`config.mk`:
```
export PLATFORM = asap7
export DESIGN_NAME = keyed_sec_pipe_flat
export DESIGN_NICKNAME = d
export VERILOG_FILES = /design/src/rtl/keyed_sec_pipe_if.sv /design/src/rtl/keyed_sec_pipe.sv /design/src/flat_wrapper.sv
export SDC_FILE = /design/constraint.sdc
export NUM_CORES = 1
export LEC_CHECK = 0
export BUFFER_PORTS_ARGS = -buffer_cell BUFx4_ASAP7_75t_R
export CAP_MARGIN = 40
export CORE_ASPECT_RATIO = 2
export CORE_UTILIZATION = 45
export CORNER = BC
export CTS_CLUSTER_DIAMETER = 5
export DETAILED_ROUTE_END_ITERATION = 12
export PLACE_DENSITY = 0.67
export SLEW_MARGIN = 15
export SYNTH_ARGS = -nofsm -noshare
export SYNTH_HDL_FRONTEND = slang
export SYNTH_SLANG_ARGS = --single-unit
```
`constraint.sdc`:
```
# times in ps, capacitances in fF
create_clock -name clk -period 245 [get_ports clk]
set_input_delay 73.5 -clock clk [delete_from_list [all_inputs] [get_ports clk]]
set_output_delay 73.5 -clock clk [all_outputs]
set_load 1 [all_outputs]
```
`src/rtl/keyed_sec_pipe_if.sv`:
```
// Bus bundle for keyed_sec_pipe: serial key load, input word handshake and
// corrected output handshake. The master side is the environment driving the
// pipe; the slave side is the pipe itself.
interface keyed_sec_pipe_if #(
    parameter int unsigned DATA_W = 32,
    parameter int unsigned CHK_W  = 6
);
    // Serial key load
    logic              key_load;
    logic              key_bit;
    logic              key_vld;
    logic              key_armed;

    // Input word handshake
    logic              in_valid;
    logic              in_ready;
    logic [DATA_W-1:0] in_data;
    logic [CHK_W-1:0]  in_chk;
    logic              in_en;

    // Output word handshake
    logic              out_valid;
    logic              out_ready;
    logic [DATA_W-1:0] out_data;
    logic [1:0]        out_err;

    modport master (
        output key_load, key_bit, key_vld,
        output in_valid, in_data, in_chk, in_en,
        output out_ready,
        input  key_armed, in_ready,
        input  out_valid, out_data, out_err
    );

    modport slave (
        input  key_load, key_bit, key_vld,
        input  in_valid, in_data, in_chk, in_en,
        input  out_ready,
        output key_armed, in_ready,
        output out_valid, out_data, out_err
    );
endinterface

```
`src/rtl/keyed_sec_pipe.sv`:
```
// Keyed single-error-correcting pipeline. A serially loaded key is folded into
// the syndrome (key ^ KEY_SALT), so only the correct key yields clean decoding;
// a wrong or absent key still produces legal handshakes, just corrupted status.
// Two register stages: S1 holds data/en/syndrome, S2 holds corrected output.
module keyed_sec_pipe #(
    parameter int unsigned      DATA_W   = 32,
    parameter int unsigned      CHK_W    = 6,
    parameter logic [CHK_W-1:0] KEY_SALT = 6'h2A
) (
    input  logic             clk,
    input  logic             rst_n,
    keyed_sec_pipe_if.slave  bus
);

    localparam int unsigned KCW = $clog2(CHK_W);

    typedef enum logic [1:0] {
        ST_LOCKED  = 2'd0,
        ST_LOADING = 2'd1,
        ST_ARMED   = 2'd2
    } state_t;

    // Syndrome position of data bit idx: the (idx+1)-th integer >= 3 that is
    // not a power of two.
    function automatic int unsigned pos_f(input int unsigned idx);
        int unsigned res;
        int unsigned n;
        res = 0;
        n   = 0;
        for (int unsigned p = 3; p < 256; p++) begin
            if ((p & (p - 1)) != 0) begin
                if (n == idx && res == 0) begin
                    res = p;
                end
                n++;
            end
        end
        return res;
    endfunction

    logic [CHK_W-1:0] pos_tbl [DATA_W];

    for (genvar g = 0; g < DATA_W; g++) begin : g_pos
        assign pos_tbl[g] = CHK_W'(pos_f(g));
    end

    // Key FSM state
    state_t           state_q, state_d;
    logic [CHK_W-1:0] key_q, key_d;
    logic [KCW-1:0]   kcnt_q, kcnt_d;

    // Becomes 1 on the first edge after reset release; gates in_ready
    logic             run_q;

    // Pipeline stages
    logic              s1_valid_q;
    logic [DATA_W-1:0] s1_data_q;
    logic              s1_en_q;
    logic [CHK_W-1:0]  s1_syn_q, syn_d;

    logic              s2_valid_q;
    logic [DATA_W-1:0] s2_data_q, s2_data_d;
    logic [1:0]        s2_err_q, s2_err_d;

    logic              corr_hit;
    logic              advance;
    logic              in_ready;
    logic              in_fire;

    assign advance  = !s2_valid_q || bus.out_ready;
    assign in_ready = run_q && (state_q != ST_LOADING) && advance;
    assign in_fire  = bus.in_valid && in_ready;

    // Key FSM next state: key_load restarts from any state and wins over key_vld
    always_comb begin
        state_d = state_q;
        key_d   = key_q;
        kcnt_d  = kcnt_q;
        if (bus.key_load) begin
            state_d = ST_LOADING;
            key_d   = '0;
            kcnt_d  = '0;
        end else begin
            case (state_q)
                ST_LOADING: begin
                    if (bus.key_vld) begin
                        key_d = {bus.key_bit, key_q[CHK_W-1:1]};
                        if (kcnt_q == KCW'(CHK_W - 1)) begin
                            state_d = ST_ARMED;
                            kcnt_d  = '0;
                        end else begin
                            kcnt_d = kcnt_q + 1'b1;
                        end
                    end
                end
                default: ;
            endcase
        end
    end

    // Key FSM state register
    always_ff @(posedge clk or negedge rst_n) begin
        if (!rst_n) begin
            state_q <= ST_LOCKED;
            key_q   <= '0;
            kcnt_q  <= '0;
        end else begin
            state_q <= state_d;
            key_q   <= key_d;
            kcnt_q  <= kcnt_d;
        end
    end

    // Ready enable held low through reset and for the first edge after it
    always_ff @(posedge clk or negedge rst_n) begin
        if (!rst_n) begin
            run_q <= 1'b0;
        end else begin
            run_q <= 1'b1;
        end
    end

    // Syndrome of the incoming word, folded with the current key state
    always_comb begin
        syn_d = bus.in_chk ^ key_q ^ KEY_SALT;
        for (int unsigned i = 0; i < DATA_W; i++) begin
            if (bus.in_data[i]) begin
                syn_d = syn_d ^ pos_tbl[i];
            end
        end
    end

    // Correction and status from the syndrome captured in S1
    always_comb begin
        s2_data_d = s1_data_q;
        s2_err_d  = 2'b00;
        corr_hit  = 1'b0;
        if (s1_en_q && (s1_syn_q != '0)) begin
            if ((s1_syn_q & (s1_syn_q - 1'b1)) == '0) begin
                s2_err_d = 2'b10;
            end else begin
                for (int unsigned j = 0; j < DATA_W; j++) begin
                    if (s1_syn_q == pos_tbl[j]) begin
                        s2_data_d[j] = ~s1_data_q[j];
                        corr_hit     = 1'b1;
                    end
                end
                s2_err_d = corr_hit ? 2'b01 : 2'b11;
            end
        end
    end

    // Two-stage pipeline; both stages move together whenever S2 can drain
    always_ff @(posedge clk or negedge rst_n) begin
        if (!rst_n) begin
            s1_valid_q <= 1'b0;
            s1_data_q  <= '0;
            s1_en_q    <= 1'b0;
            s1_syn_q   <= '0;
            s2_valid_q <= 1'b0;
            s2_data_q  <= '0;
            s2_err_q   <= 2'b00;
        end else if (advance) begin
            s1_valid_q <= in_fire;
            if (in_fire) begin
                s1_data_q <= bus.in_data;
                s1_en_q   <= bus.in_en;
                s1_syn_q  <= syn_d;
            end
            s2_valid_q <= s1_valid_q;
            if (s1_valid_q) begin
                s2_data_q <= s2_data_d;
                s2_err_q  <= s2_err_d;
            end
        end
    end

    assign bus.key_armed = (state_q == ST_ARMED);
    assign bus.in_ready  = in_ready;
    assign bus.out_valid = s2_valid_q;
    assign bus.out_data  = s2_data_q;
    assign bus.out_err   = s2_err_q;

endmodule

```
`src/flat_wrapper.sv`:
```
// flat-port wrapper written by rule: the top's interface ports become plain ports
module keyed_sec_pipe_flat 
#(
    parameter int unsigned      DATA_W   = 32,
    parameter int unsigned      CHK_W    = 6,
    parameter logic [CHK_W-1:0] KEY_SALT = 6'h2A
)
  (clk, rst_n, bus_key_load, bus_key_bit, bus_key_vld, bus_in_valid, bus_in_data, bus_in_chk, bus_in_en, bus_out_ready, bus_key_armed, bus_in_ready, bus_out_valid, bus_out_data, bus_out_err);
  keyed_sec_pipe_if #(.DATA_W(DATA_W), .CHK_W(CHK_W)) bus_i ();
  input  logic clk;
  input  logic rst_n;
  input wire logic [$bits(bus_i.key_load)-1:0] bus_key_load;
  input wire logic [$bits(bus_i.key_bit)-1:0] bus_key_bit;
  input wire logic [$bits(bus_i.key_vld)-1:0] bus_key_vld;
  input wire logic [$bits(bus_i.in_valid)-1:0] bus_in_valid;
  input wire logic [$bits(bus_i.in_data)-1:0] bus_in_data;
  input wire logic [$bits(bus_i.in_chk)-1:0] bus_in_chk;
  input wire logic [$bits(bus_i.in_en)-1:0] bus_in_en;
  input wire logic [$bits(bus_i.out_ready)-1:0] bus_out_ready;
  output wire logic [$bits(bus_i.key_armed)-1:0] bus_key_armed;
  output wire logic [$bits(bus_i.in_ready)-1:0] bus_in_ready;
  output wire logic [$bits(bus_i.out_valid)-1:0] bus_out_valid;
  output wire logic [$bits(bus_i.out_data)-1:0] bus_out_data;
  output wire logic [$bits(bus_i.out_err)-1:0] bus_out_err;
  assign bus_i.key_load = bus_key_load;
  assign bus_i.key_bit = bus_key_bit;
  assign bus_i.key_vld = bus_key_vld;
  assign bus_i.in_valid = bus_in_valid;
  assign bus_i.in_data = bus_in_data;
  assign bus_i.in_chk = bus_in_chk;
  assign bus_i.in_en = bus_in_en;
  assign bus_i.out_ready = bus_out_ready;
  assign bus_key_armed = bus_i.key_armed;
  assign bus_in_ready = bus_i.in_ready;
  assign bus_out_valid = bus_i.out_valid;
  assign bus_out_data = bus_i.out_data;
  assign bus_out_err = bus_i.out_err;
  keyed_sec_pipe #(.DATA_W(DATA_W), .CHK_W(CHK_W), .KEY_SALT(KEY_SALT)) u_core (.clk(clk), .rst_n(rst_n), .bus(bus_i));
endmodule
```
==> flow_summary.toml, run 1 <==
[status]
outcome = "completed"

[clock_tree]
root_buffer_cell = "BUFx4_ASAP7_75t_R"
max-clock-path-buffers = 2
post_cts.resized_instances = 0
worst_setup_hold_path_clk_slew_ps = 21
cts.sinks = 87
clock_latency_of_the_later_clocked_register_in_the_worst_skew_pair_ps = 50
tritoncts = "done"
ctsHtreeMaxLevel = 3
cts_buffers = 9

[routing]
m4RoutedLength_um = 88
drcViolationCount = 0
first_pass_iters = 3
route.detailed.vias_per_inst = 5.78
wl_m2_um = 481
wl_m3_um = 888
drt-total-wl_um = 1530
dr_vias = 4802
detailedRoute.firstIterationViolations = 171
final_antenna_net_count = 0
routed_len_inst_um = 1.84

[layout]
area_delta_synth_final_pct = 21.7
final_cell_count_no_fill = 831
drive_gt1_frac = 0.377
finish.utilization = 0.558
antenna-diode-count = 0
final_nets = 737

[die]
ioPinCount = 83
initial_utilization = 0.459
fp.dieArea_um2 = 233
placementRows = 68
die_x_um = 11.3
chipHeight_um = 20.6
fp.coreArea_um2 = 170

[timing]
setup_repair_after_global_routing_missed_its_margin = "false"
timing.final.crit_share = 0.976
clock.fmax_mhz = 4180
setup_violations = 0
fin_tns_setup_ps = 0
hold_violations = 0
maxSlewHeadroom = 0.730
maxSlewViolCount = 0
tightest_slew_ps = 86.3
min_tclk_post_route_ps = 239
skew_ps = 3.77

[setup_path]
worst_path_dominant_cell_family = "flip-flops"
rrSetupSlack_ps = 29
timing.critical_path.buf_inv = 1
cp.arrival_ps = 166
end_kind = "output port"
start_kind = "flip-flop"
setup.worst_path.class = "flip-flop to output port"
critPathMaxStageDelay_ps = 45
timing.critical_path.cells = "OR2x2 > OA211x2 > BUFx4"
critPathRequiredTime_ps = 172
worst_path_max_delay_cell = "DFFASRHQNx1_ASAP7_75t_R"
critPathMaxFanout = 4

[synth]
ys_seq_area_frac = 0.424
synth.ff_latch_count = 87
synthCells = 519
synth_async_sr_flop_share = 1.00
ys_dominant_reg_cell = "DFFASRHQNx1_ASAP7_75t_R"
post_synth_instance_area_um2 = 77.8
ys_types = 33
synth.top_cell.area_share = 0.424
synth_largest_area_cell = "DFFASRHQNx1_ASAP7_75t_R"
synth.top_cells.by_area = "DFFASRHQNx1_ASAP7_75t_R (42%), XNOR2x2_ASAP7_75t_R (15%), NOR2x1_ASAP7_75t_R (8.0%), AO21x1_ASAP7_75t_R (7.3%), XNOR2x1_ASAP7_75t_R (4.3%)"
synth_area_per_cell_um2 = 0.150
yosys_warning_count = 1

[global_route]
grt_first_pass_wirelength_um = 2440
first_global_vias = 4742
grt_max_degree = 40
grt_remaining_overflow = 0
total_global_route_track_usage = 0.0837

[placed_design]
gp_congestion = 0.566
post-place-cells = 813
detailedPlacementHpwl_um = 1280
numPortBuffers = 82

[power_and_ir_drop]
p_sw_mw = 0.557
clkPwrFrac = 0.174
seq_power_share = 0.394
p_per_area_nw_per_um2 = 17700
power.static_leakage_nw = 54.8
netSwitchingFraction = 0.332
vdd_ir_drop_max_uv = 4060
p_int_mw = 1.12
share_comb_of_total_power = 0.432

[min_path]
timing.hold.worst.class = "input pin to async pin"

[run]
timing.max_cap.violations = 0
## state kept, by name (all words and copies together), names as in the netlist, 2 cells and up
| signal | cells |
|---|---|
| u_core.state_q | 2 |
| u_core.s1_syn_q | 6 |
| u_core.kcnt_q | 3 |
| u_core.key_q | 6 |
| u_core.s1_data_q | 32 |
| u_core.bus.out_err | 2 |
| u_core.bus.out_data | 32 |
## worst paths after layout
check / cells past startpoint / start / end
max reg2reg: 6 / u_core.s1_syn_q[1]$_DFFE_PN0P_ / u_core.bus.out_data[5]$_DFFE_PN0P_
min: 1 / rst_n / u_core.s1_data_q[3]$_DFFE_PN0P_
max: 3 / u_core.bus.out_valid$_DFFE_PN0P_ / bus_in_ready
max in group asynchronous: 2 / rst_n / u_core.s1_data_q[29]$_DFFE_PN0P_
min in group clk: 2 / bus_key_load / u_core.state_q[1]$_DFFE_PN0P_
min reg2reg: 1 / u_core.bus.out_err[1]$_DFFE_PN0P_ / u_core.bus.out_err[1]$_DFFE_PN0P_
## cells in the final DEF, fill, tap and decap left out, types with 2 or more instances in the layout
cell type	Yosys	routed
OA21x2_ASAP7_75t_R	8	8
XOR2x2_ASAP7_75t_R	11	11
XNOR2x1_ASAP7_75t_R	19	19
INVx3_ASAP7_75t_R	0	3
BUFx3_ASAP7_75t_R	6	16
XNOR2x2_ASAP7_75t_R	73	73
AND3x1_ASAP7_75t_R	22	22
BUFx6f_ASAP7_75t_R	6	3
AOI21x1_ASAP7_75t_R	2	2
AO21x1_ASAP7_75t_R	65	65
TIEHIx1_ASAP7_75t_R	1	88
AND3x2_ASAP7_75t_R	9	9
OAI21x1_ASAP7_75t_R	3	3
AND4x1_ASAP7_75t_R	9	9
AND2x2_ASAP7_75t_R	18	18
INVx1_ASAP7_75t_R	52	52
BUFx4_ASAP7_75t_R	0	91
AO21x2_ASAP7_75t_R	9	9
AND2x4_ASAP7_75t_R	2	2
DFFASRHQNx1_ASAP7_75t_R	87	87
NOR2x1_ASAP7_75t_R	71	71
NAND2x1_ASAP7_75t_R	9	9
OR3x1_ASAP7_75t_R	2	2
OA211x2_ASAP7_75t_R	10	10
## cell type report
type	count	area, um^2
tie cells	88	3.85
multi-input cells	351	39.9
clock inverters	5	0.408
well taps	136	3.97
inverters	53	2.33
repair buffers	101	10.2
flip-flops and latches	87	33.0
clock buffers	10	0.991
fillers	924	74.9
## per-stage QoR
stage,hold WS [ps],total power [mW],area [um^2],setup slack [ps]
4_1_cts,30.9,1.69,94.4,1.66
3_3_place_gp,38.7,1.39,93.0,12.0
6_report,30.9,1.68,94.7,6.00
2_1_floorplan,37.3,1.23,81.6,35.2
3_5_place_dp,39.8,1.40,93.0,10.6
5_1_grt,28.0,1.73,94.7,0.443
## routing by layer
layer | part of all wire | track usage | up-vias
M4 | 0.058 | 0.0233 | 60
M7 | 0 | 0 | -
M2 | 0.31 | 0.153 | 2658
M5 | 0.045 | 0.0326 | 2
M3 | 0.58 | 0.194 | 196
M1 | - | - | 1886
M6 | 0 | 0 | 0
## repair_timing
action	in CTS	in global routing
endpoints found under the setup margin	0	1
setup buffers	0	3
hold buffers	0	0
## cell usage after synthesis (2+ instances only)
master,count
DFFASRHQNx1_ASAP7_75t_R,87
XNOR2x2_ASAP7_75t_R,73
NOR2x1_ASAP7_75t_R,71
AO21x1_ASAP7_75t_R,65
INVx1_ASAP7_75t_R,52
AND3x1_ASAP7_75t_R,22
XNOR2x1_ASAP7_75t_R,19
AND2x2_ASAP7_75t_R,18
BUFx2_ASAP7_75t_R,15
XOR2x2_ASAP7_75t_R,11
OA211x2_ASAP7_75t_R,10
AND3x2_ASAP7_75t_R,9
AND4x1_ASAP7_75t_R,9
AO21x2_ASAP7_75t_R,9
NAND2x1_ASAP7_75t_R,9
OA21x2_ASAP7_75t_R,8
BUFx3_ASAP7_75t_R,6
BUFx6f_ASAP7_75t_R,6
OAI21x1_ASAP7_75t_R,3
AND2x4_ASAP7_75t_R,2
AOI21x1_ASAP7_75t_R,2
OR3x1_ASAP7_75t_R,2
## kinds of logic after synthesis
logic type,count (synthesis),synth area share
fa+ha+maj,1,0.00169
buf+inv,80,0.0620
compound gates,99,0.121
other cells,1,0.000562
flops,87,0.424
xor+xnor,103,0.216
simple gates,148,0.175
## power groups by stage
stage | logic [mW] | registers, mW | clock network (mW)
5_1_grt | 0.753 | 0.668 | 0.312
3_5_place_dp | 0.726 | 0.676 | 0
2_1_floorplan | 0.573 | 0.655 | 0
6_report | 0.724 | 0.661 | 0.292
3_3_place_gp | 0.721 | 0.674 | 0
4_1_cts | 0.727 | 0.663 | 0.295
(Power assumes the default switching activity.)
==> inputs of run 2 (changes only) <==
--- a/config.mk
+++ b/config.mk
@@ -12,7 +12,8 @@
 export CORNER = BC
 export CTS_CLUSTER_DIAMETER = 5
 export DETAILED_ROUTE_END_ITERATION = 12
-export PLACE_DENSITY = 0.67
+export PLACE_DENSITY_LB_ADDON = 0.1
+export SETUP_SLACK_MARGIN = 2.0
 export SLEW_MARGIN = 15
 export SYNTH_ARGS = -nofsm -noshare
 export SYNTH_HDL_FRONTEND = slang
==> run 2 against run 1 <==
Die area is the same; final cell count stayed put; sequential share of layout area is 0.23 points lower; flip-flop and latch count is the same; utilization grew 0.38 points; critical path type unchanged; largest cell class unchanged.
==> flow_summary.toml, run 2 (synthesis results as in run 1) <==
[status]
outcome = "completed"

[layout]
final_cell_count_no_fill = 831
n_fill_cell = 957
area_delta_synth_final_pct = 22.5
antenna-diode-count = 0
final_cell_mix = "BUFx4_ASAP7_75t_R (90), TIEHIx1_ASAP7_75t_R (88), DFFASRHQNx1_ASAP7_75t_R (87), XNOR2x2_ASAP7_75t_R (73), NOR2x1_ASAP7_75t_R (71)"
drive_gt1_frac = 0.377
final_nets = 736
final_common_cell = "BUFx4_ASAP7_75t_R"

[timing]
timing.final.crit_share = 0.951
tightest_slew_ps = 86.6
clock.fmax_mhz = 4290
whs_ps = 29.5
setup_violations = 0
maxSlewHeadroom = 0.729
setup_repair_after_global_routing_missed_its_margin = "false"
min_tclk_post_route_ps = 233
timing.final.ws_setup_ps = 12.0
maxSlewViolCount = 0
fin_tns_setup_ps = 0
hold_violations = 0
skew_ps = 3.40

[clock_tree]
tritoncts = "done"
cts_buffers = 9
cts.sinks = 87
clock_latency_of_the_later_clocked_register_in_the_worst_skew_pair_ps = 50
root_buffer_cell = "BUFx4_ASAP7_75t_R"
ctsHtreeMaxLevel = 3
worst_setup_hold_path_clk_slew_ps = 20
max-clock-path-buffers = 2

[setup_path]
critPathRequiredTime_ps = 172
end_kind = "output port"
critPathMaxFanout = 3
setup.worst_path.class = "flip-flop to output port"
cp.arrival_ps = 160
start_kind = "flip-flop"

[run]
timing.max_cap.violations = 0

[routing]
routed_len_inst_um = 1.83
dr_vias = 4780
first_pass_iters = 4
route.detailed.vias_per_inst = 5.75
drcViolationCount = 0
drt-total-wl_um = 1520
detailedRoute.firstIterationViolations = 91
final_antenna_net_count = 0

[placed_design]
numPortBuffers = 82
detailedPlace.worstSlack_ps = 10.5
post-place-cells = 812
detailedPlacementHpwl_um = 1260
gp_congestion = 0.593

[min_path]
timing.hold.worst.class = "input pin to async pin"

[power_and_ir_drop]
power.static_leakage_nw = 55.2
p_per_area_nw_per_um2 = 18200
vdd_ir_drop_max_uv = 4170

[die]
chipHeight_um = 20.6
ioPinCount = 83
initial_utilization = 0.459
fp.dieArea_um2 = 233
fp.coreArea_um2 = 170
die_x_um = 11.3
placementRows = 68

[global_route]
total_global_route_track_usage = 0.0828
grt_first_pass_wirelength_um = 2380
grt_remaining_overflow = 0
first_global_vias = 4666
grt_max_degree = 37
==> run 2: changes by cell type in the layout (fill, tap and decap cells not counted), sizes merged <==
cell	change
CKINVDC	+1
INV	-1
==> run 2: metal layers <==
metal / part of all wire / track usage / wire, um / up-vias
M2: 0.33 / 0.154 / 496 / 2631
M1: - / - / - / 1880
M4: 0.063 / 0.0271 / 96 / 59
M6: 0 / 0 / 0 / 0
M5: 0.049 / 0.0331 / 74 / 0
M3: 0.56 / 0.186 / 850 / 210
M7: 0 / 0 / 0 / -
==> run 2: worst paths after layout <==
kind                                                 endpoint  slack, ps  depth (start not counted)                         startpoint
setup / recovery                                 bus_in_ready         12                          3   u_core.bus.out_valid$_DFFE_PN0P_
hold / removal              u_core.bus.out_err[1]$_DFFE_PN0P_         29                          1                              rst_n
setup reg to reg           u_core.bus.out_data[8]$_DFFE_PN0P_         29                          6     u_core.s1_syn_q[1]$_DFFE_PN0P_
hold reg to reg             u_core.bus.out_err[1]$_DFFE_PN0P_         39                          1  u_core.bus.out_err[1]$_DFFE_PN0P_
max in group asynchronous  u_core.bus.out_data[6]$_DFFE_PN0P_        151                          2                              rst_n
min in group clk                u_core.state_q[1]$_DFFE_PN0P_         33                          2                       bus_key_load
==> run 2: worst max-delay path, cell delays in order (launching register included) <==
cell and delay, ps:
DFFASRHQNx1_ASAP7_75t_R 45, OR2x2_ASAP7_75t_R 20, OA211x2_ASAP7_75t_R 30, BUFx4f_ASAP7_75t_R 15
==> run 2: area by class of cell <==
class / count / area, um^2 / area share
Clock inverter: 5 / 0.671 / 0.00704
Timing Repair Buffer: 100 / 10.2 / 0.108
Tap cell: 136 / 3.97 / 0.0416
Sequential cell: 87 / 33.0 / 0.346
Clock buffer: 11 / 1.33 / 0.0139
Multi-Input combinational cell: 351 / 39.9 / 0.419
Inverter: 53 / 2.33 / 0.0245
Tie cell: 88 / 3.85 / 0.0404
==> run 2: what timing repair did <==
| action | 4_1_cts | 5_1_grt |
|---|---|---|
| hold buffers | 0 | 0 |
| setup buffers | 1 | 2 |
| endpoints found under the setup margin | 1 | 1 |
| gates resized for setup | 0 | 1 |
| endpoints found under the hold margin | 0 | 0 |
| pin swaps | 1 | 2 |
==> run 2: where the power goes <==
part           internal [mW]  leakage [nW]  total [mW]  switching (mW)
sequential             0.572          10.5       0.665          0.0929
clock                  0.148          1.42       0.346           0.197
combinational          0.443          43.3       0.722           0.279
==> run 2: per-stage QoR <==
step / total power [mW] / cell area [um^2] / utilization
CTS: 1.74 / 95.1 / 0.561
global placement: 1.40 / 93.0 / 0.549
global route: 1.79 / 95.3 / 0.562
detailed placement: 1.40 / 93.0 / 0.549
finish: 1.73 / 95.3 / 0.562
floorplan: 1.23 / 81.6 / -
==> inputs of run 3 (changes only) <==
--- a/config.mk
+++ b/config.mk
@@ -5,10 +5,11 @@
 export SDC_FILE = /design/constraint.sdc
 export NUM_CORES = 1
 export LEC_CHECK = 0
+export ABC_AREA = 1
 export BUFFER_PORTS_ARGS = -buffer_cell BUFx4_ASAP7_75t_R
 export CAP_MARGIN = 40
 export CORE_ASPECT_RATIO = 2
-export CORE_UTILIZATION = 45
+export CORE_UTILIZATION = 32
 export CORNER = BC
 export CTS_CLUSTER_DIAMETER = 5
 export DETAILED_ROUTE_END_ITERATION = 12
==> run 3 against run 2 <==
Flip-flop and latch count is the same; final cell count increased by 15%; wire length is 27% higher; utilization shrank 16 points; critical path depth stayed put; largest cell class unchanged.
==> flow_summary.toml, run 3 <==
[setup_path]
critPathMaxFanout = 3
critPathRequiredTime_ps = 172
cp.arrival_ps = 164
start_kind = "flip-flop"
end_kind = "output port"
setup.worst_path.class = "flip-flop to output port"

[power_and_ir_drop]
clkPwrFrac = 0.152
p_per_area_nw_per_um2 = 27000
power.static_leakage_nw = 60.4
vdd_ir_drop_max_uv = 4730
p_sw_mw = 1.01
seq_power_share = 0.361
p_int_mw = 1.85
netSwitchingFraction = 0.352
design_power_total_mw = 2.86
share_comb_of_total_power = 0.486

[synth]
ys_types = 34
synth.top_cells.by_area = "DFFASRHQNx1_ASAP7_75t_R (39%), XOR2x2_ASAP7_75t_R (16%), NOR2x1_ASAP7_75t_R (9.8%), AO21x1_ASAP7_75t_R (6.9%), NAND2x1_ASAP7_75t_R (4.7%)"
synthCells = 601
synth.ff_latch_count = 87
synth.top_cell.area_share = 0.385
synth_area_per_cell_um2 = 0.142
synth_largest_area_cell = "DFFASRHQNx1_ASAP7_75t_R"
synth_async_sr_flop_share = 1.00
post_synth_instance_area_um2 = 85.6
ys_dominant_reg_cell = "DFFASRHQNx1_ASAP7_75t_R"
synthMostInstantiatedCell = "NOR2x1_ASAP7_75t_R"
ys_seq_area_frac = 0.385
yosys_warning_count = 1
synth_common_cells = "NOR2x1_ASAP7_75t_R (96), DFFASRHQNx1_ASAP7_75t_R (87), XOR2x2_ASAP7_75t_R (86)"

[layout]
final_common_cell = "NOR2x1_ASAP7_75t_R"
drive_gt1_frac = 0.322
postLayoutCellArea_um2 = 106
final_cell_mix = "NOR2x1_ASAP7_75t_R (95), TIEHIx1_ASAP7_75t_R (88), DFFASRHQNx1_ASAP7_75t_R (87), XOR2x2_ASAP7_75t_R (86), BUFx4_ASAP7_75t_R (82)"
final_nets = 827
antenna-diode-count = 0
area_delta_synth_final_pct = 23.8

[timing]
whs_ps = 39.3
clock.fmax_mhz = 4210
min_tclk_post_route_ps = 238
setup_violations = 0
tightest_slew_ps = 141
setup_repair_after_global_routing_missed_its_margin = "false"
maxSlewViolCount = 0
timing.final.ws_setup_ps = 7.31
maxSlewHeadroom = 0.558
timing.final.crit_share = 0.970
fin_tns_setup_ps = 0
skew_ps = 3.02
hold_violations = 0

[routing]
dr_vias = 5295
first_pass_iters = 3
final_antenna_net_count = 0
drcViolationCount = 0
drt-total-wl_um = 1930
routed_len_inst_um = 2.02
detailedRoute.firstIterationViolations = 85
route.detailed.vias_per_inst = 5.54

[die]
fp.coreArea_um2 = 264
ioPinCount = 83
die_x_um = 13.6
chipHeight_um = 25.1
initial_utilization = 0.324
fp.dieArea_um2 = 341
placementRows = 85

[placed_design]
placed_cell_area_um2 = 103
gp_congestion = 0.527
detailedPlacementHpwl_um = 1640
numPortBuffers = 82
detailedPlace.worstSlack_ps = 13.8

[clock_tree]
tritoncts = "done"
clock_latency_of_the_later_clocked_register_in_the_worst_skew_pair_ps = 43
postCtsSetupBuffers = 0
cts.sinks = 87
root_buffer_cell = "BUFx8_ASAP7_75t_R"
ctsHtreeMaxLevel = 3
cts_buffers = 9
post_cts.resized_instances = 0
postCtsHoldBufs = 0
worst_setup_hold_path_clk_slew_ps = 15
max-clock-path-buffers = 2

[min_path]
timing.hold.worst.class = "input pin to flip-flop"

[global_route]
grt_max_degree = 65
grt_first_pass_wirelength_um = 2940
total_global_route_track_usage = 0.0719
grt_remaining_overflow = 0
first_global_vias = 5300

[status]
outcome = "completed"

[run]
timing.max_cap.violations = 0
## run 3: changes by cell type in the layout (fill, tap and decap cells not counted), sizes merged, moves of 10 or more
cell	before	now
INV	57	78
NAND2	9	48
XNOR2	92	21
NOR2	72	97
OA211	10	0
XOR2	11	94
## run 3: final timing paths
kind / slack (ps) / cells past startpoint / to / from
worst max-delay path: 7 / 3 / bus_in_ready / u_core.bus.out_valid$_DFFE_PN0P_
worst min-delay path: 39 / 2 / u_core.bus.out_valid$_DFFE_PN0P_ / bus_out_ready
worst max register to register: 30 / 8 / u_core.bus.out_data[23]$_DFFE_PN0P_ / u_core.s1_syn_q[0]$_DFFE_PN0P_
worst min register to register: 42 / 1 / u_core.state_q[0]$_DFFE_PN0P_ / u_core.state_q[0]$_DFFE_PN0P_
max in group asynchronous: 142 / 2 / u_core.bus.out_data[7]$_DFFE_PN0P_ / rst_n
min in group asynchronous: 42 / 1 / u_core.s1_data_q[25]$_DFFE_PN0P_ / rst_n
## run 3: power by group through the flow
| stage | Combinational [mW] | Clock (mW) | Sequential (mW) |
|---|---|---|---|
| floorplan | 1.06 | 0 | 1.03 |
| CTS | 1.40 | 0.445 | 1.04 |
| global route | 1.46 | 0.459 | 1.05 |
| global placement | 1.39 | 0 | 1.05 |
| finish | 1.39 | 0.436 | 1.04 |
| detailed placement | 1.40 | 0 | 1.05 |
## run 3: layout make-up
cell class	count	area, um^2
Clock buffer	11	1.98
Clock inverter	5	0.671
Fill cell	1346	158
Inverter	74	3.34
Multi-Input combinational cell	417	47.3
Sequential cell	87	33.0
Tap cell	170	4.96
Tie cell	88	3.85
Timing Repair Buffer	104	10.9
## run 3: stage by stage
stage | util | std cells
after floorplan | - | 688
after global placement | 0.391 | 940
after detailed placement | 0.391 | 940
after CTS | 0.401 | 956
after global routing | 0.401 | 956
final | 0.401 | 956
## run 3: layer usage
| layer | vias up | wire length, um | GRT usage |
|---|---|---|---|
| M5 | 0 | 51 | 0.0214 |
| M1 | 2115 | - | - |
| M2 | 2978 | 609 | 0.124 |
| M7 | - | 0 | 0 |
| M6 | 0 | 0 | 0 |
| M3 | 159 | 1180 | 0.178 |
| M4 | 43 | 93 | 0.0185 |
## run 3: cell families (layout without fill, tap and decap cells)
kind of cell	Yosys count	count (layout)	share of synthesized area
AO/OA/AOI/OAI	107	107	0.122
buffers and inverters	96	194	0.0619
flip-flops	87	87	0.385
other	1	88	0.000511
AND/OR/NAND/NOR	195	195	0.212
XOR/XNOR	115	115	0.218
## run 3: critical path, stage by stage (launching register included)
cell                     delay (ps)
DFFASRHQNx1_ASAP7_75t_R          51
NOR2x1_ASAP7_75t_R               26
NOR3x2_ASAP7_75t_R               20
BUFx4_ASAP7_75t_R                23
